[src/rtl/vga_timing_gen.sv]
`default_nettype none
// ============================================================================
//  Module   : vga_timing_gen
//  Purpose  : Raster source for the VGA path. Free-running horizontal and
//             vertical counters, hsync/vsync generation, a one-cycle frame
//             tick for the renderer, and a registered RGB pixel built from
//             the renderer's draw bit.
//  Ports    : clk, rst           pixel clock, synchronous active-high reset
//             pix_x, pix_y       raster coordinates (to renderer)
//             display_on         combinational active-area flag
//             frame_tick         one-cycle pulse at first blanking clock
//             frame_count        frames completed since reset (wraps)
//             draw               renderer pixel-on bit, DRAW_LAT cycles late
//             fg_rgb, bg_rgb     foreground / background colours
//             hsync, vsync, rgb  registered video outputs
//  Revision : 1.0  initial release
// ============================================================================
module vga_timing_gen #(
    parameter int H_ACTIVE = 640,
    parameter int H_FP     = 16,
    parameter int H_SYNC   = 96,
    parameter int H_BP     = 48,
    parameter int V_ACTIVE = 480,
    parameter int V_FP     = 10,
    parameter int V_SYNC   = 2,
    parameter int V_BP     = 33,
    parameter bit SYNC_POL = 1'b0,
    parameter int DRAW_LAT = 0
) (
    input  logic       clk,
    input  logic       rst,
    output logic [9:0] pix_x,
    output logic [9:0] pix_y,
    output logic       display_on,
    output logic       frame_tick,
    output logic [7:0] frame_count,
    input  logic       draw,
    input  logic [5:0] fg_rgb,
    input  logic [5:0] bg_rgb,
    output logic       hsync,
    output logic       vsync,
    output logic [5:0] rgb
);

    localparam int c_h_total    = H_ACTIVE + H_FP + H_SYNC + H_BP;
    localparam int c_v_total    = V_ACTIVE + V_FP + V_SYNC + V_BP;
    localparam int c_hs_start   = H_ACTIVE + H_FP;
    localparam int c_hs_end     = H_ACTIVE + H_FP + H_SYNC;
    localparam int c_vs_start   = V_ACTIVE + V_FP;
    localparam int c_vs_end     = V_ACTIVE + V_FP + V_SYNC;
    localparam logic [9:0] c_h_last = 10'(c_h_total - 1);
    localparam logic [9:0] c_v_last = 10'(c_v_total - 1);

    // Counters are 10 bits wide, so neither total may exceed 1024.
    generate
        if (c_h_total > 1024 || c_v_total > 1024) begin : g_bad_totals
            $error("vga_timing_gen: H_TOTAL/V_TOTAL must be <= 1024");
        end
        if (DRAW_LAT < 0 || DRAW_LAT > 4) begin : g_bad_lat
            $error("vga_timing_gen: DRAW_LAT must be in 0..4");
        end
    endgenerate

    logic [9:0] r_h_cnt;
    logic [9:0] r_v_cnt;
    logic [7:0] r_frame_count;
    logic       r_hsync;
    logic       r_vsync;
    logic [5:0] r_rgb;

    logic       w_h_last;
    logic       w_v_last;
    logic       w_hs_raw;
    logic       w_vs_raw;
    logic [2:0] w_raw;      // {display_on, hs_raw, vs_raw}
    logic [2:0] w_aligned;  // same, delayed to line up with draw

    // ------------------------------------------------------------------
    // Raster counters
    // ------------------------------------------------------------------
    assign w_h_last = (r_h_cnt == c_h_last);
    assign w_v_last = (r_v_cnt == c_v_last);

    always_ff @(posedge clk) begin
        if (rst) begin
            r_h_cnt <= '0;
            r_v_cnt <= '0;
        end else begin
            r_h_cnt <= w_h_last ? 10'd0 : r_h_cnt + 10'd1;
            if (w_h_last) begin
                r_v_cnt <= w_v_last ? 10'd0 : r_v_cnt + 10'd1;
            end
        end
    end

    assign pix_x = r_h_cnt;
    assign pix_y = r_v_cnt;

    // Comparisons are done in int so a porch end of exactly 1024 still works.
    assign display_on = (int'(r_h_cnt) < H_ACTIVE) && (int'(r_v_cnt) < V_ACTIVE);
    assign w_hs_raw   = (int'(r_h_cnt) >= c_hs_start) && (int'(r_h_cnt) < c_hs_end);
    assign w_vs_raw   = (int'(r_v_cnt) >= c_vs_start) && (int'(r_v_cnt) < c_vs_end);

    // First blanking clock of the frame: the renderer updates its state here,
    // well clear of active video.
    assign frame_tick = (r_h_cnt == 10'd0) && (int'(r_v_cnt) == V_ACTIVE);

    always_ff @(posedge clk) begin
        if (rst) begin
            r_frame_count <= '0;
        end else if (frame_tick) begin
            r_frame_count <= r_frame_count + 8'd1;
        end
    end

    assign frame_count = r_frame_count;

    // ------------------------------------------------------------------
    // Alignment pipeline: delays the timing flags by the renderer latency.
    // Cleared to zero on reset, which reads as blank / sync inactive.
    // ------------------------------------------------------------------
    assign w_raw = {display_on, w_hs_raw, w_vs_raw};

    generate
        if (DRAW_LAT == 0) begin : g_no_delay
            assign w_aligned = w_raw;
        end else begin : g_delay
            logic [2:0] r_pipe [DRAW_LAT];

            always_ff @(posedge clk) begin
                if (rst) begin
                    for (int i = 0; i < DRAW_LAT; i++) begin
                        r_pipe[i] <= '0;
                    end
                end else begin
                    r_pipe[0] <= w_raw;
                    for (int i = 1; i < DRAW_LAT; i++) begin
                        r_pipe[i] <= r_pipe[i-1];
                    end
                end
            end

            assign w_aligned = r_pipe[DRAW_LAT-1];
        end
    endgenerate

    // ------------------------------------------------------------------
    // Output register: colours are sampled here, undelayed.
    // ------------------------------------------------------------------
    always_ff @(posedge clk) begin
        if (rst) begin
            r_rgb   <= '0;
            r_hsync <= ~SYNC_POL;
            r_vsync <= ~SYNC_POL;
        end else begin
            r_rgb   <= w_aligned[2] ? (draw ? fg_rgb : bg_rgb) : 6'h00;
            r_hsync <= w_aligned[1] ^ ~SYNC_POL;
            r_vsync <= w_aligned[0] ^ ~SYNC_POL;
        end
    end

    assign hsync = r_hsync;
    assign vsync = r_vsync;
    assign rgb   = r_rgb;

endmodule
`default_nettype wire
[config.mk]
export PLATFORM = ihp-sg13g2
export DESIGN_NAME = vga_timing_gen
export DESIGN_NICKNAME = d
export VERILOG_FILES = /design/src/rtl/vga_timing_gen.sv
export SDC_FILE = /design/constraint.sdc
export NUM_CORES = 1
export LEC_CHECK = 0
export BUFFER_PORTS_ARGS = -buffer_cell sg13g2_buf_2
export CORE_MARGIN = 22
export CORE_UTILIZATION = 57
export CTS_BUF_LIST = sg13g2_buf_8
export DETAILED_ROUTE_END_ITERATION = 8
export GPL_ROUTABILITY_DRIVEN = 0
export PLACE_DENSITY = 0.85
export SYNTH_ARGS = -nofsm -noshare
export SYNTH_HDL_FRONTEND = slang
export SYNTH_SLANG_ARGS = --single-unit
[constraint.sdc]
create_clock -name clk -period 2.2 [get_ports clk]
set_clock_uncertainty 0.05 [all_clocks]
set_input_delay 0 -clock clk [delete_from_list [all_inputs] [get_ports clk]]
set_output_delay 0 -clock clk [all_outputs]
set_load 0.03 [all_outputs]
[Yosys cells after proc, flatten, opt, wreduce, memory -nomap -nowiden]
Index checks and enable logic that the tools add are counted.
Storage, ports and cells
  register bits: 36
  logic and storage cells: 30
  output and inout bits: 38
  bits of input ports: 15
Operators by class
  eq/ne operators: 3
  reductions and logical operators: 7
  $lt $le $gt $ge: 6
  add/sub/neg operators: 3
  mux-type cells: 2
  bitwise gates (word level): 3
Operator list (count)
  10-bit == test, second input constant: 3
  10-bit by 1-bit adder with 10-bit output, second input constant: 2
  10-bit less-than comparator, second input constant: 2
  10-bit by 9-bit less-than comparator with 1-bit output, second input constant: 2
  10-bit greater-or-equal comparator, second input constant: 1
  10-bit by 9-bit greater-or-equal comparator with 1-bit output, second input constant: 1
  10-bit logical NOT: 1
  10-bit 2-to-1 mux: 1
  8-bit by 1-bit adder with 8-bit output, second input constant: 1
  6-bit 2-to-1 mux: 1
  1-bit logical AND: 4
  2-bit OR reduction: 2
  1-bit inverter: 3

[Longest topological paths before layout]
Gate-level depths: netlist of run 1.
  depth in word-level cells: 4
  gate-level depth with buffers: 7

[Least setup slack after synthesis of run 1]
No wires, ideal clock.
  path type: register -> register
  from: register r_h_cnt[0], in the netlist pix_x[0]
  to: register r_v_cnt[8], in the netlist pix_y[8]
  slack: 899 ps
  stages on the path, launching flop included: 6
  setup time: 122 ps
  required time: 2028 ps
  arrival: 1130 ps
  path buffers: 1
  path through: dfrbpq_1 > and4_1 > buf_8 > nand3_1 > nor4_1 > mux2_1
On the way
  word-level cells in the longest chain between the ends: 1
RTL lines
  from (decl): line 64  | logic [9:0] r_h_cnt;
  from (signal assigned): line 89  | r_h_cnt <= w_h_last ? 10'd0 : r_h_cnt + 10'd1;
  10-bit == test: line 81  | assign w_h_last = (r_h_cnt == c_h_last);
  to (signal assigned): line 91  | r_v_cnt <= w_v_last ? 10'd0 : r_v_cnt + 10'd1;
  to (decl): line 65  | logic [9:0] r_v_cnt;
Every way passes these cells.
A chain may end at the register's enable or synchronous reset.

[Worst setup path in the final report of run 1]
  from: register r_h_cnt[0], in the netlist pix_x[0]
  to: register r_h_cnt[8], in the netlist pix_x[8]
On the way
  word-level cells in the longest chain between the ends: 2
  elaborated cells on any way between the ends: 3
  classes of those cells: 1 x add/sub; 1 x eq/ne; 1 x reduce/logical
RTL lines
  branches (longest 2 deep; another with 10-bit by 1-bit adder with 10-bit output)
Parallel ways; which one is timed is not known.

==> Implementation_results.wiki, run 1 <==
{| class="wikitable"
! Metric !! Value
|-
| TritonCTS clock tree || done
|-
| Relative slew margins || between 80% and 90%
|-
| Final antenna-violating net count || 0
|-
| Via/cell ratio || between 5 and 6
|-
| Netlist cell types || 27
|-
| Vias in the first global route || around 1800
|-
| HP Class || in2reg
|-
| Post-CTS setup buffers || 0
|-
| Worst endpoint data arrival time || 1490 ps
|-
| Vert. Die Dim || ~120 microns
|-
| Yosys Warn Count || 1
|-
| Switch share || 15.85%
|-
| Root Buffer || sg13g2_buf_8
|-
| Multiplexer share of the synthesized area || 2.541%
|-
| Final routed wire length divided by cell count || 22.78 microns
|-
| WS Path Type || reg2reg
|-
| Total power divided by cell area || 315.7 mW/mm^2
|-
| Dominant combinational cell family by area after synthesis || simple AND/OR/NAND/NOR gates
|-
| Run status || finished, final reports clean
|-
| HPWL after DPL || 5.572 mm
|-
| First-pass GRT wire length || 11.84 mm
|-
| Cts bufs inserted || 9
|-
| Most common cell after layout, fill and taps aside || sg13g2_buf_2
|-
| Top area cells in the synthesized netlist || sg13g2_dfrbpq_1 (49%), sg13g2_nor2_1 (5.9%), sg13g2_a21oi_1 (5.1%)
|-
| Total setup violations reported at the end of the flow || 0
|-
| Count of mapped cells out of synthesis || 220
|-
| Fin. max-slew vios || 0
|-
| Largest area contributor in the synthesized netlist || sg13g2_dfrbpq_1
|-
| Finished Cell Area || 0.004636 sq mm
|-
| Fin worst setup slack || 703.4 ps
|-
| Commonest non-fill, non-tap cells in the layout || sg13g2_buf_2 (52), sg13g2_dfrbpq_1 (36), sg13g2_tiehi (36)
|-
| Total length of routed Metal4 wires || 271 microns
|-
| LEAKAGE || around 110 nW
|-
| Final cell utilization of the core || 77.90%
|-
| Num rows || 20
|-
| Number of iterations in the first detailed-routing pass || 4
|-
| Average size of a mapped cell || 16.23 sq um
|-
| Total internal power || 0.001231 W
|-
| Number of synthesized register bits || 36
|-
| Synth top area share || roughly 49%
|-
| Count of cells along the worst hold path || 4
|-
| Synthesized cell area || 0.003571 sq mm
|-
| Total via count after detailed routing || 1876
|-
| Clock Latency Late Sink || between 150 and 200 ps
|-
| Compound-gate portion of the synthesized area || 8.638%
|-
| Maximum number of pins on one net before global-route repair || 9
|-
| Clk slew on worst S/H paths || 30 ps
|-
| Detailed Route WL || 7.473 mm
|-
| Sequential cell area || 0.001764 sq mm
|-
| Time the final worst path needs with I/O delays and setup || 1497 ps
|-
| Total Nets Final || ~340
|-
| Number of remaining DRC errors || 0
|-
| Fraction of final layout cells with drive strength greater than 1 || 18.90%
|-
| GRT Residual Overflow || 0
|-
| Final sum of negative setup slack || 0 ps
|-
| Launch point of the worst reg-to-reg path || pix_x[0]
|-
| Antenna violations before repair || 0
|-
| Worst slew pin tran || ~330 ps
|-
| Io pins || 53
|-
| Number of cell instances on the worst register-to-register path || 5
|-
| Area enclosed by the die boundary || 0.01517 sq mm
|-
| Terminus of the critical flop-to-flop path || pix_x[8]
|-
| Share of power burned in the clock network || 33.2%
|-
| Area share of and/or/nand/nor cells after synthesis || 31.05%
|-
| Instance area after placement || 0.004271 sq mm
|-
| Number of H-tree levels || 3
|-
| Worst reg2reg setup slack || 700 ps
|-
| DRT Metal2 WL || 4.281 mm
|-
| Fmax || 668.2 MHz
|-
| Antenna diodes || 0
|-
| Deepest clock path buffer count || 2
|-
| Max-fanout violation count || 0
|-
| Net switching component of the power || 0.0002320 W
|-
| Worst setup slack after placement || 759.7 ps
|-
| Hold path startpoint || bg_rgb[1]
|-
| Violation count after the first detailed-route iteration || 118
|-
| Fillers || 249
|-
| Required time at the worst-slack endpoint || 2190 ps
|-
| Detail Route Metal3 WL || 2.920 mm
|-
| Endpoint kind of the worst setup timing path || register
|-
| Count of input and output buffers || 52
|-
| GRT Util Overall || 6.967%
|-
| Hold slack || 11.27 ps
|-
| Sequential share of the synthesized area || 49.39%
|-
| Fin. Hold Viols || 0
|-
| Fraction of synthesized cell area in xor and xnor cells || 3.659%
|-
| Portion of total power attributed to combinational logic || approximately 5.5%
|-
| Worst IR Drop VDD || approximately 2.8 mV
|-
| Clk sinks || 36
|-
| Number of max-cap violations || 0
|-
| End point of the worst hold path || rgb[1]
|-
| Die span in x || 123.2 microns
|-
| P&R area growth vs syn || 29.83%
|-
| Crit path launch type || register
|-
| Share of power burned in registers || 61.4%
|-
| Maximum fanout along the worst path || 8
|-
| Total core area || 0.005951 sq mm
|-
| RSZ-0062 raised after global routing || no
|-
| Combined area of the multi-input logic cells || ~0.0016 sq mm
|-
| Tap Count || 0
|-
| Final clock period utilization by the worst path || 68.03%
|-
| Starting utilization of the core area || 60.00%
|}
-- per-stage QoR --
| step | instances | total power, W |
|---|---|---|
| detailed placement | 307 | 0.0009736 |
| floorplan | 255 | 0.0009489 |
| global route | 328 | 0.001504 |
| global placement | 307 | 0.0009713 |
| finish | 328 | 0.001464 |
| CTS | 328 | 0.001468 |
-- flip-flops by register name, summed over array words and instances (netlist names) --
register / cells
frame_count: 8
pix_x: 10
vsync: 1
pix_y: 10
hsync: 1
rgb: 6
-- layer usage --
metal / part of all wire [%] / up-vias / global-route usage (%)
Metal1: - / 986 / -
Metal2: 57 / 824 / 19.59
Metal3: 39 / 66 / 9.569
Metal4: 3.6 / 0 / 0
Metal5: 0 / - / 0
-- power by group through the flow --
stage | logic, W | clock network (W) | registers [W]
finish | 0.0000798 | 0.000485 | 0.000899
global route | 0.0000872 | 0.000518 | 0.000899
CTS | 0.0000782 | 0.000491 | 0.000898
detailed placement | 0.0000679 | 0 | 0.000906
global placement | 0.0000664 | 0 | 0.000905
floorplan | 0.0000337 | 0 | 0.000915
-- synth_stat cells --
cell             number
sg13g2_xor2_1         5
sg13g2_nand3_1       10
sg13g2_buf_1          6
sg13g2_buf_2          5
sg13g2_or4_1          4
sg13g2_xnor2_1        4
sg13g2_and3_1         2
sg13g2_nor2_1        29
sg13g2_tiehi          1
sg13g2_and2_1         7
sg13g2_nor2b_1       11
sg13g2_a21oi_1       20
sg13g2_or2_1          2
sg13g2_inv_1          9
sg13g2_or3_1          7
sg13g2_nand4_1       15
sg13g2_and4_1         6
sg13g2_nand3b_1       2
sg13g2_mux2_1         5
sg13g2_nand2b_1       1
sg13g2_nor3_1         6
sg13g2_nor3_2         1
sg13g2_nand2_1        6
sg13g2_o21ai_1       14
sg13g2_nor4_1         5
sg13g2_dfrbpq_1      36
sg13g2_buf_8          1
-- critical path: stages, from the launching register on --
cell and delay [ps]:
sg13g2_dfrbpq_1 240, sg13g2_and4_1 220, sg13g2_buf_1 190, sg13g2_nand4_1 340, sg13g2_nand2_1 240, sg13g2_nor2_1 80
-- how the worst max path moves through the flow --
| stage | endpoint | from | cells past startpoint | slack [ps] |
|---|---|---|---|---|
| after global routing | pix_x[8] | pix_x[2] | 5 | 600 |
| after global placement | frame_count[3] | pix_y[0] | 6 | 770 |
| after CTS | pix_y[8] | pix_x[2] | 5 | 750 |
| after detailed placement | pix_y[8] | pix_x[2] | 5 | 760 |
| final | pix_x[8] | pix_x[0] | 5 | 700 |
| after floorplan | pix_y[8] | pix_x[0] | 5 | 900 |
-- cell type report --
type / count / share of cell area (%)
sequential: 36 / 38.04
multi-input combinational: 162 / 35.34
clock buffer: 9 / 4.579
inverter: 9 / 1.057
timing repair buffer: 72 / 14.87
tie: 36 / 5.636
clock inverter: 4 / 0.4697
-- timing repair --
item	4_1_cts	5_1_grt
gates resized for setup	0	0
hold buffers	8	0
setup endpoints to repair	0	0
endpoints found under the hold margin	5	0
-- cells by family (layout without fill, tap and decap cells) --
family          count (synthesis)  count (layout)
simple gates                  114             114
buf+inv                        21              94
mux                             5               5
compound gates                 34              34
xor+xnor                        9               9
flops                          36              36
other cells                     1              36
Power figures use the tool's default switching activity.
==> run 2: changes to the inputs <==
Settings changed: ABC_AREA set to 1, CORE_UTILIZATION 57 to 54, PLACE_DENSITY 0.85 to 0.82.
Clock period 2.2 ns to 1.45 ns, I/O delays scaled along.
==> Implementation_results.wiki, run 2 <==
{| class="wikitable"
! Metric !! Value
|-
| Terminus of the critical flop-to-flop path || rgb[2] (was pix_x[8])
|-
| Clk sinks || 36 (unchanged)
|-
| Average size of a mapped cell || 14.63 sq um (was 16.23 sq um)
|-
| Vert. Die Dim || 122.6 microns (was 123.2 microns)
|-
| Worst reg2reg setup slack || 10 ps (was 700 ps)
|-
| Top area cells in the synthesized netlist || sg13g2_dfrbpq_1 (53%), sg13g2_nand2_1 (11%), sg13g2_nor2_1 (6.1%) (was sg13g2_dfrbpq_1 (49%), sg13g2_nor2_1 (5.9%), sg13g2_a21oi_1 (5.1%))
|-
| HP Class || in2reg (unchanged)
|-
| End point of the worst hold path || vsync (was rgb[1])
|-
| Number of iterations in the first detailed-routing pass || 4 (unchanged)
|-
| Commonest non-fill, non-tap cells in the layout || sg13g2_buf_2 (52), sg13g2_nand2_1 (50), sg13g2_dfrbpq_1 (36), sg13g2_tiehi (36), sg13g2_inv_1 (31) (was sg13g2_buf_2 (52), sg13g2_dfrbpq_1 (36), sg13g2_tiehi (36))
|-
| Worst slew pin tran || 223.1 ps (was 333.0 ps)
|-
| Fin. Hold Viols || 0 (unchanged)
|-
| Fin. max-slew vios || 0 (unchanged)
|-
| Die span in x || 122.6 microns (was 123.2 microns)
|-
| Crit path launch type || register (unchanged)
|-
| Slowest cell on crit path || sg13g2_dlygate4sd3_1 (was sg13g2_nand4_1)
|-
| Worst IR Drop VDD || 3.968 mV (was 2.800 mV)
|-
| Total power divided by cell area || 486.3 mW/mm^2 (was 315.7 mW/mm^2)
|-
| HPWL after DPL || 5.292 mm (was 5.572 mm)
|-
| Number of H-tree levels || 3 (unchanged)
|-
| Cell seen most often among critical-path stages || sg13g2_a21oi_1
|-
| Synth top area share || 52.85% (was 49.39%)
|-
| Detailed Route WL || 7.037 mm (was 7.473 mm)
|-
| GRT Util Overall || 6.725% (was 6.967%)
|-
| Final routed wire length divided by cell count || 20.34 microns (was 22.78 microns)
|-
| Root Buffer || sg13g2_buf_8 (unchanged)
|-
| Yosys Warn Count || 1 (unchanged)
|-
| List of most frequent post-synthesis cells || sg13g2_nand2_1 (51), sg13g2_dfrbpq_1 (36), sg13g2_nor2_1 (28) (was sg13g2_dfrbpq_1 (36), sg13g2_nor2_1 (29), sg13g2_a21oi_1 (20))
|-
| Synthesized cell area || 0.003337 sq mm (was 0.003571 sq mm)
|-
| First-pass GRT wire length || 11.24 mm (was 11.84 mm)
|-
| Relative slew margins || 91.10% (was 86.72%)
|-
| LEAKAGE || 112.3 nW (was 112.5 nW)
|-
| Deepest clock path buffer count || 2 (unchanged)
|-
| Final clock period utilization by the worst path || 99.01% (was 68.03%)
|-
| Final antenna-violating net count || 0 (unchanged)
|-
| Largest area contributor in the synthesized netlist || sg13g2_dfrbpq_1 (unchanged)
|-
| Leading cell type by number of instances after synthesis || sg13g2_nand2_1 (was sg13g2_dfrbpq_1)
|-
| Time the final worst path needs with I/O delays and setup || 1436 ps (was 1497 ps)
|-
| Commonest register cell after synthesis || sg13g2_dfrbpq_1 (unchanged)
|-
| Num rows || 20 (unchanged)
|-
| Via/cell ratio || 5.032 (was 5.720)
|-
| Endpoint kind of the worst setup timing path || register (unchanged)
|-
| Fraction of final layout cells with drive strength greater than 1 || 20.52% (was 18.90%)
|-
| Count of input and output buffers || 52 (unchanged)
|-
| Clock Latency Late Sink || 170 ps (about the same)
|-
| Final sum of negative setup slack || 0 ps (unchanged)
|-
| Vias in the first global route || 1720 (was 1828)
|-
| Final cell utilization of the core || 76.66% (was 77.90%)
|-
| Sequential share of the synthesized area || 52.85% (was 49.39%)
|-
| Antenna diodes || 0 (unchanged)
|-
| Total core area || 0.005915 sq mm (was 0.005951 sq mm)
|-
| Tap Count || 0 (unchanged)
|-
| Run status || finished, final reports clean (unchanged)
|-
| Violation count after the first detailed-route iteration || 103 (was 118)
|-
| Launch point of the worst reg-to-reg path || pix_y[9] (was pix_x[0])
|-
| Worst endpoint data arrival time || 1430 ps (was 1490 ps)
|-
| P&R area growth vs syn || 35.89% (was 29.83%)
|-
| Antenna violations before repair || 0 (unchanged)
|-
| GRT Residual Overflow || 0 (unchanged)
|-
| Maximum fanout along the worst path || 6 (was 8)
|-
| Number of cell instances on the worst register-to-register path || 6 (was 5)
|-
| WS Path Type || reg2reg (unchanged)
|-
| Number of remaining DRC errors || 0 (unchanged)
|-
| Fmax || 696.6 MHz (was 668.2 MHz)
|-
| Clk slew on worst S/H paths || 30 ps (about the same)
|-
| Required time at the worst-slack endpoint || 1440 ps (was 2190 ps)
|-
| Cts bufs inserted || 9 (unchanged)
|-
| Area enclosed by the die boundary || 0.01503 sq mm (was 0.01517 sq mm)
|-
| Count of cells along the worst hold path || 3 (was 4)
|-
| Max-fanout violation count || 0 (unchanged)
|-
| Count of mapped cells out of synthesis || 228 (was 220)
|-
| Number of synthesized register bits || 36 (unchanged)
|-
| Io pins || 53 (unchanged)
|-
| Netlist cell types || 25 (was 27)
|-
| Starting utilization of the core area || 56.41% (was 60.00%)
|-
| Maximum number of pins on one net before global-route repair || 9 (unchanged)
|-
| Total via count after detailed routing || 1741 (was 1876)
|-
| Largest incremental delay on the critical path || 440 ps (was 340 ps)
|-
| Ordered list of cells on the worst path || inv_1 -> nand3_1 -> a21oi_1 -> nand2_2 -> a21oi_1 -> dlygate4sd3_1 (was and4_1 -> buf_1 -> nand4_1 -> nand2_1 -> nor2_1)
|-
| Total setup violations reported at the end of the flow || 0 (unchanged)
|-
| Fillers || 275 (was 249)
|-
| Hold path startpoint || rst (was bg_rgb[1])
|-
| Total Nets Final || 359 (was 341)
|-
| Number of max-cap violations || 0 (unchanged)
|-
| TritonCTS clock tree || done (unchanged)
|-
| Most common cell after layout, fill and taps aside || sg13g2_buf_2 (unchanged)
|}
[run 2: cell types whose count changed in the layout (fill, tap and decap cells not counted), moves of 6 or more]
| cell | before | now |
|---|---|---|
| sg13g2_nand4_1 | 15 | 3 |
| sg13g2_and2_1 | 7 | 1 |
| sg13g2_or3_1 | 7 | 0 |
| sg13g2_nand2_1 | 6 | 50 |
| sg13g2_nor3_1 | 6 | 19 |
| sg13g2_o21ai_1 | 14 | 3 |
| sg13g2_inv_1 | 13 | 31 |
| sg13g2_and4_1 | 6 | 0 |
| sg13g2_nor2b_1 | 11 | 3 |
[run 2: kinds of logic after synthesis]
logic type / count (synthesis) / share of synthesized area [%]
flops: 36 / 52.85
other cells: 1 / 0.2175
xor+xnor: 8 / 3.480
compound gates: 20 / 5.438
buf+inv: 32 / 5.764
simple gates: 131 / 32.25
[run 2: how the worst max path moves through the flow]
| stage | start | end | slack, ps |
|---|---|---|---|
| global placement | pix_y[7] | frame_count[4] | 260 |
| finish | pix_y[9] | rgb[2] | 10 |
| CTS | pix_y[7] | rgb[4] | 30 |
| floorplan | pix_y[7] | frame_count[7] | 310 |
| global route | pix_y[9] | rgb[2] | -40 |
| detailed placement | pix_x[0] | pix_y[8] | 230 |
[run 2: cell type report]
cell class                 count  area [sq um]  share of cell area, %
multi-input combinational    159          1381                  30.45
sequential                    36          1764                  38.90
tie                           36         261.3                  5.762
timing repair buffer          74         740.3                  16.33
inverter                      28         154.2                  3.401
clock buffer                   9         212.3                  4.682
clock inverter                 4         21.77                 0.4802
[run 2: power breakdown]
group	total [W]	internal, W	switching [W]
clock	0.000737	0.000463	0.000274
combinational	0.000109	0.0000481	0.0000604
sequential	0.00136	0.00135	0.00000501
total	0.00220	0.00187	0.000340
[run 2: worst max-delay path, delay by kind of cell, from the launching register on]
family | cells | cell delay, ps
buffers and inverters | 2 | 540
flip-flops | 1 | 210
AO/OA/AOI/OAI | 2 | 280
AND/OR/NAND/NOR | 2 | 230
[run 2: routing by layer]
layer,GRT usage (%),vias to the layer above,routed length (microns)
Metal5,0,-,7
Metal4,0,2,145
Metal3,9.882,40,2873
Metal2,18.06,741,4010
Metal1,-,958,-
[run 2: repair_timing]
action / 4_1_cts / 5_1_grt
endpoints found under the setup margin: 0 / 6
setup buffers: 0 / 5
hold buffers: 12 / 0
hold endpoints to repair: 6 / 0
resized for setup: 0 / 2
[run 2: stage by stage]
stage                     area [sq um]  cells  setup WS, ps  total power, W  hold slack [ps]
after global placement            4061    316         256.9        0.001449            126.8
after floorplan                   3591    263         307.2        0.001417            58.80
after global routing              4534    346        -36.79        0.002268            23.65
after CTS                         4491    341         34.69        0.002210            8.981
final                             4534    346         14.41        0.002205            20.88
after detailed placement          4061    316         229.4        0.001451            130.3
==> run 3: changes to the inputs <==
Clock period 1.45 ns to 1.5 ns, I/O delays scaled along.
==> Implementation_results.wiki, run 3 (synthesized netlist as in run 2, its figures left out) <==
{| class="wikitable"
! Metric !! Value
|-
| Run status || finished, final reports clean (unchanged)
|-
| Worst reg2reg setup slack || 100 ps (was 10 ps)
|-
| GRT Residual Overflow || 0 (unchanged)
|-
| TritonCTS clock tree || done (unchanged)
|-
| Total via count after detailed routing || 1728 (was 1741)
|-
| Vias in the first global route || 1801 (was 1720)
|-
| Total power divided by cell area || 472.6 mW/mm^2 (was 486.3 mW/mm^2)
|-
| Final antenna-violating net count || 0 (unchanged)
|-
| Number of remaining DRC errors || 0 (unchanged)
|-
| Fraction of final layout cells with drive strength greater than 1 || 20.23% (was 20.52%)
|-
| Endpoint of the worst setup timing path || rgb[0] (was rgb[2])
|-
| Io pins || 53 (unchanged)
|-
| Fmax || 716.7 MHz (was 696.6 MHz)
|-
| Total setup violations reported at the end of the flow || 0 (unchanged)
|-
| Instance count after placement with tap cells included || 316 (unchanged)
|-
| Total core area || 0.005915 sq mm (unchanged)
|-
| Endpoint kind of the worst setup timing path || register (unchanged)
|-
| Die span in x || 122.6 microns (unchanged)
|-
| Clock Latency Late Sink || 170 ps (about the same)
|-
| Worst setup slack after placement || 321.1 ps (was 229.4 ps)
|-
| Via/cell ratio || 5.067 (was 5.032)
|-
| Starting utilization of the core area || 56.41% (unchanged)
|-
| Count of cells along the worst hold path || 3 (unchanged)
|-
| Required time at the worst-slack endpoint || 1500 ps (was 1440 ps)
|-
| Relative slew margins || 91.22% (was 91.10%)
|-
| Worst endpoint data arrival time || 1390 ps (was 1430 ps)
|-
| Deepest clock path buffer count || 2 (unchanged)
|-
| Final sum of negative setup slack || 0 ps (unchanged)
|-
| Tap Count || 0 (unchanged)
|-
| Fin. max-slew vios || 0 (unchanged)
|-
| Num rows || 20 (unchanged)
|-
| Total Nets Final || 354 (was 359)
|-
| P&R area growth vs syn || 34.58% (was 35.89%)
|-
| Maximum fanout along the worst path || 6 (unchanged)
|-
| First-pass GRT wire length || 11.40 mm (was 11.24 mm)
|-
| Max-fanout violation count || 0 (unchanged)
|-
| Maximum number of pins on one net before global-route repair || 9 (unchanged)
|-
| Post-CTS setup buffers || 0 (unchanged)
|-
| Clk sinks || 36 (unchanged)
|-
| Final Power || 0.002122 W (was 0.002205 W)
|-
| Detailed Route WL || 6.928 mm (was 7.037 mm)
|-
| HP Class || in2reg (unchanged)
|-
| Terminus of the critical flop-to-flop path || rgb[0] (was rgb[2])
|-
| Cts bufs inserted || 9 (unchanged)
|-
| Final clock period utilization by the worst path || 93.02% (was 99.01%)
|-
| Final routed wire length divided by cell count || 20.32 microns (was 20.34 microns)
|-
| Antenna diodes || 0 (unchanged)
|-
| Antenna violations before repair || 0 (unchanged)
|-
| Count of input and output buffers || 52 (unchanged)
|-
| Root Buffer || sg13g2_buf_8 (unchanged)
|-
| WS Path Type || reg2reg (unchanged)
|-
| RSZ-0062 raised after global routing || no
|-
| LEAKAGE || 115.2 nW (was 112.3 nW)
|-
| Count of cells resized by post-cts repair || 0 (unchanged)
|-
| Worst slew pin tran || 220.1 ps (was 223.1 ps)
|-
| Clk slew on worst S/H paths || 30 ps (about the same)
|-
| Most common cell after layout, fill and taps aside || sg13g2_buf_2 (unchanged)
|-
| Number of H-tree levels || 3 (unchanged)
|-
| Violation count after the first detailed-route iteration || 98 (was 103)
|-
| Fin. Hold Viols || 0 (unchanged)
|-
| Crit path launch type || register (unchanged)
|-
| Hold slack || 28.09 ps (was 20.88 ps)
|-
| Post-route non-filler standard cell count || 341 (was 346)
|-
| Vert. Die Dim || 122.6 microns (unchanged)
|-
| Number of max-cap violations || 0 (unchanged)
|-
| Commonest non-fill, non-tap cells in the layout || sg13g2_buf_2 (52), sg13g2_nand2_1 (51), sg13g2_dfrbpq_1 (36), sg13g2_tiehi (36), sg13g2_inv_1 (31) (was sg13g2_buf_2 (52), sg13g2_nand2_1 (50), sg13g2_dfrbpq_1 (36), sg13g2_tiehi (36), sg13g2_inv_1 (31))
|-
| Launch point of the worst reg-to-reg path || pix_y[9] (unchanged)
|-
| Critical path origin || pix_y[9] (unchanged)
|-
| Worst IR Drop VDD || 3.636 mV (was 3.968 mV)
|-
| Number of iterations in the first detailed-routing pass || 4 (unchanged)
|-
| Time the final worst path needs with I/O delays and setup || 1395 ps (was 1436 ps)
|-
| Fin worst setup slack || 104.7 ps (was 14.41 ps)
|-
| HPWL after DPL || 5.344 mm (was 5.292 mm)
|-
| Area enclosed by the die boundary || 0.01503 sq mm (unchanged)
|-
| Number of cell instances on the worst register-to-register path || 6 (unchanged)
|-
| GRT Util Overall || 6.765% (was 6.725%)
|}
## run 3: cell count changes in the layout (fill, tap and decap cells not counted), sizes merged
cell  before  now
buf       71   66
## run 3: worst max-delay path, cell delays in order, from the launching register on
cell,delay (ps)
sg13g2_dfrbpq_1,200
sg13g2_inv_1,90
sg13g2_nand3_1,110
sg13g2_a21oi_1,130
sg13g2_nand2_1,200
sg13g2_a21oi_1,110
sg13g2_dlygate4sd3_1,390
## run 3: what timing repair did
item	4_1_cts	5_1_grt
endpoints found under the hold margin	6	0
setup endpoints to repair	0	0
hold buffers	12	0
## run 3: routing by layer
metal / global-route usage (%) / routed length (microns)
Metal3: 9.766 / 2928
Metal2: 18.39 / 3804
Metal4: 0 / 195
Metal5: 0 / 0
## run 3: layout make-up
class | count | area [sq um]
flip-flops and latches | 36 | 1764
fillers | 277 | 1424
multi-input cells | 159 | 1373
repair buffers | 69 | 704.0
tie cells | 36 | 261.3
clock buffers | 9 | 212.3
inverters | 28 | 154.2
clock inverters | 4 | 21.77
## run 3: worst min path at each step
stage	slack, ps	end	from
after floorplan	60	rgb[0]	bg_rgb[0]
after global placement	130	rgb[0]	bg_rgb[0]
after detailed placement	130	rgb[2]	bg_rgb[2]
after CTS	10	vsync	rst
after global routing	30	vsync	rst
final	30	vsync	rst
## run 3: through the flow
step                      cell area, sq um  util (%)
after floorplan                       3591         -
after global placement                4061     68.65
after detailed placement              4061     68.65
after CTS                             4491     75.92
after global routing                  4491     75.92
final                                 4491     75.92
## run 3: power by group
| part | internal, W | total (W) | switching (W) |
|---|---|---|---|
| clock network | 0.000447 | 0.000706 | 0.000259 |
| registers | 0.00131 | 0.00131 | 0.00000463 |
| logic | 0.0000449 | 0.000102 | 0.0000573 |
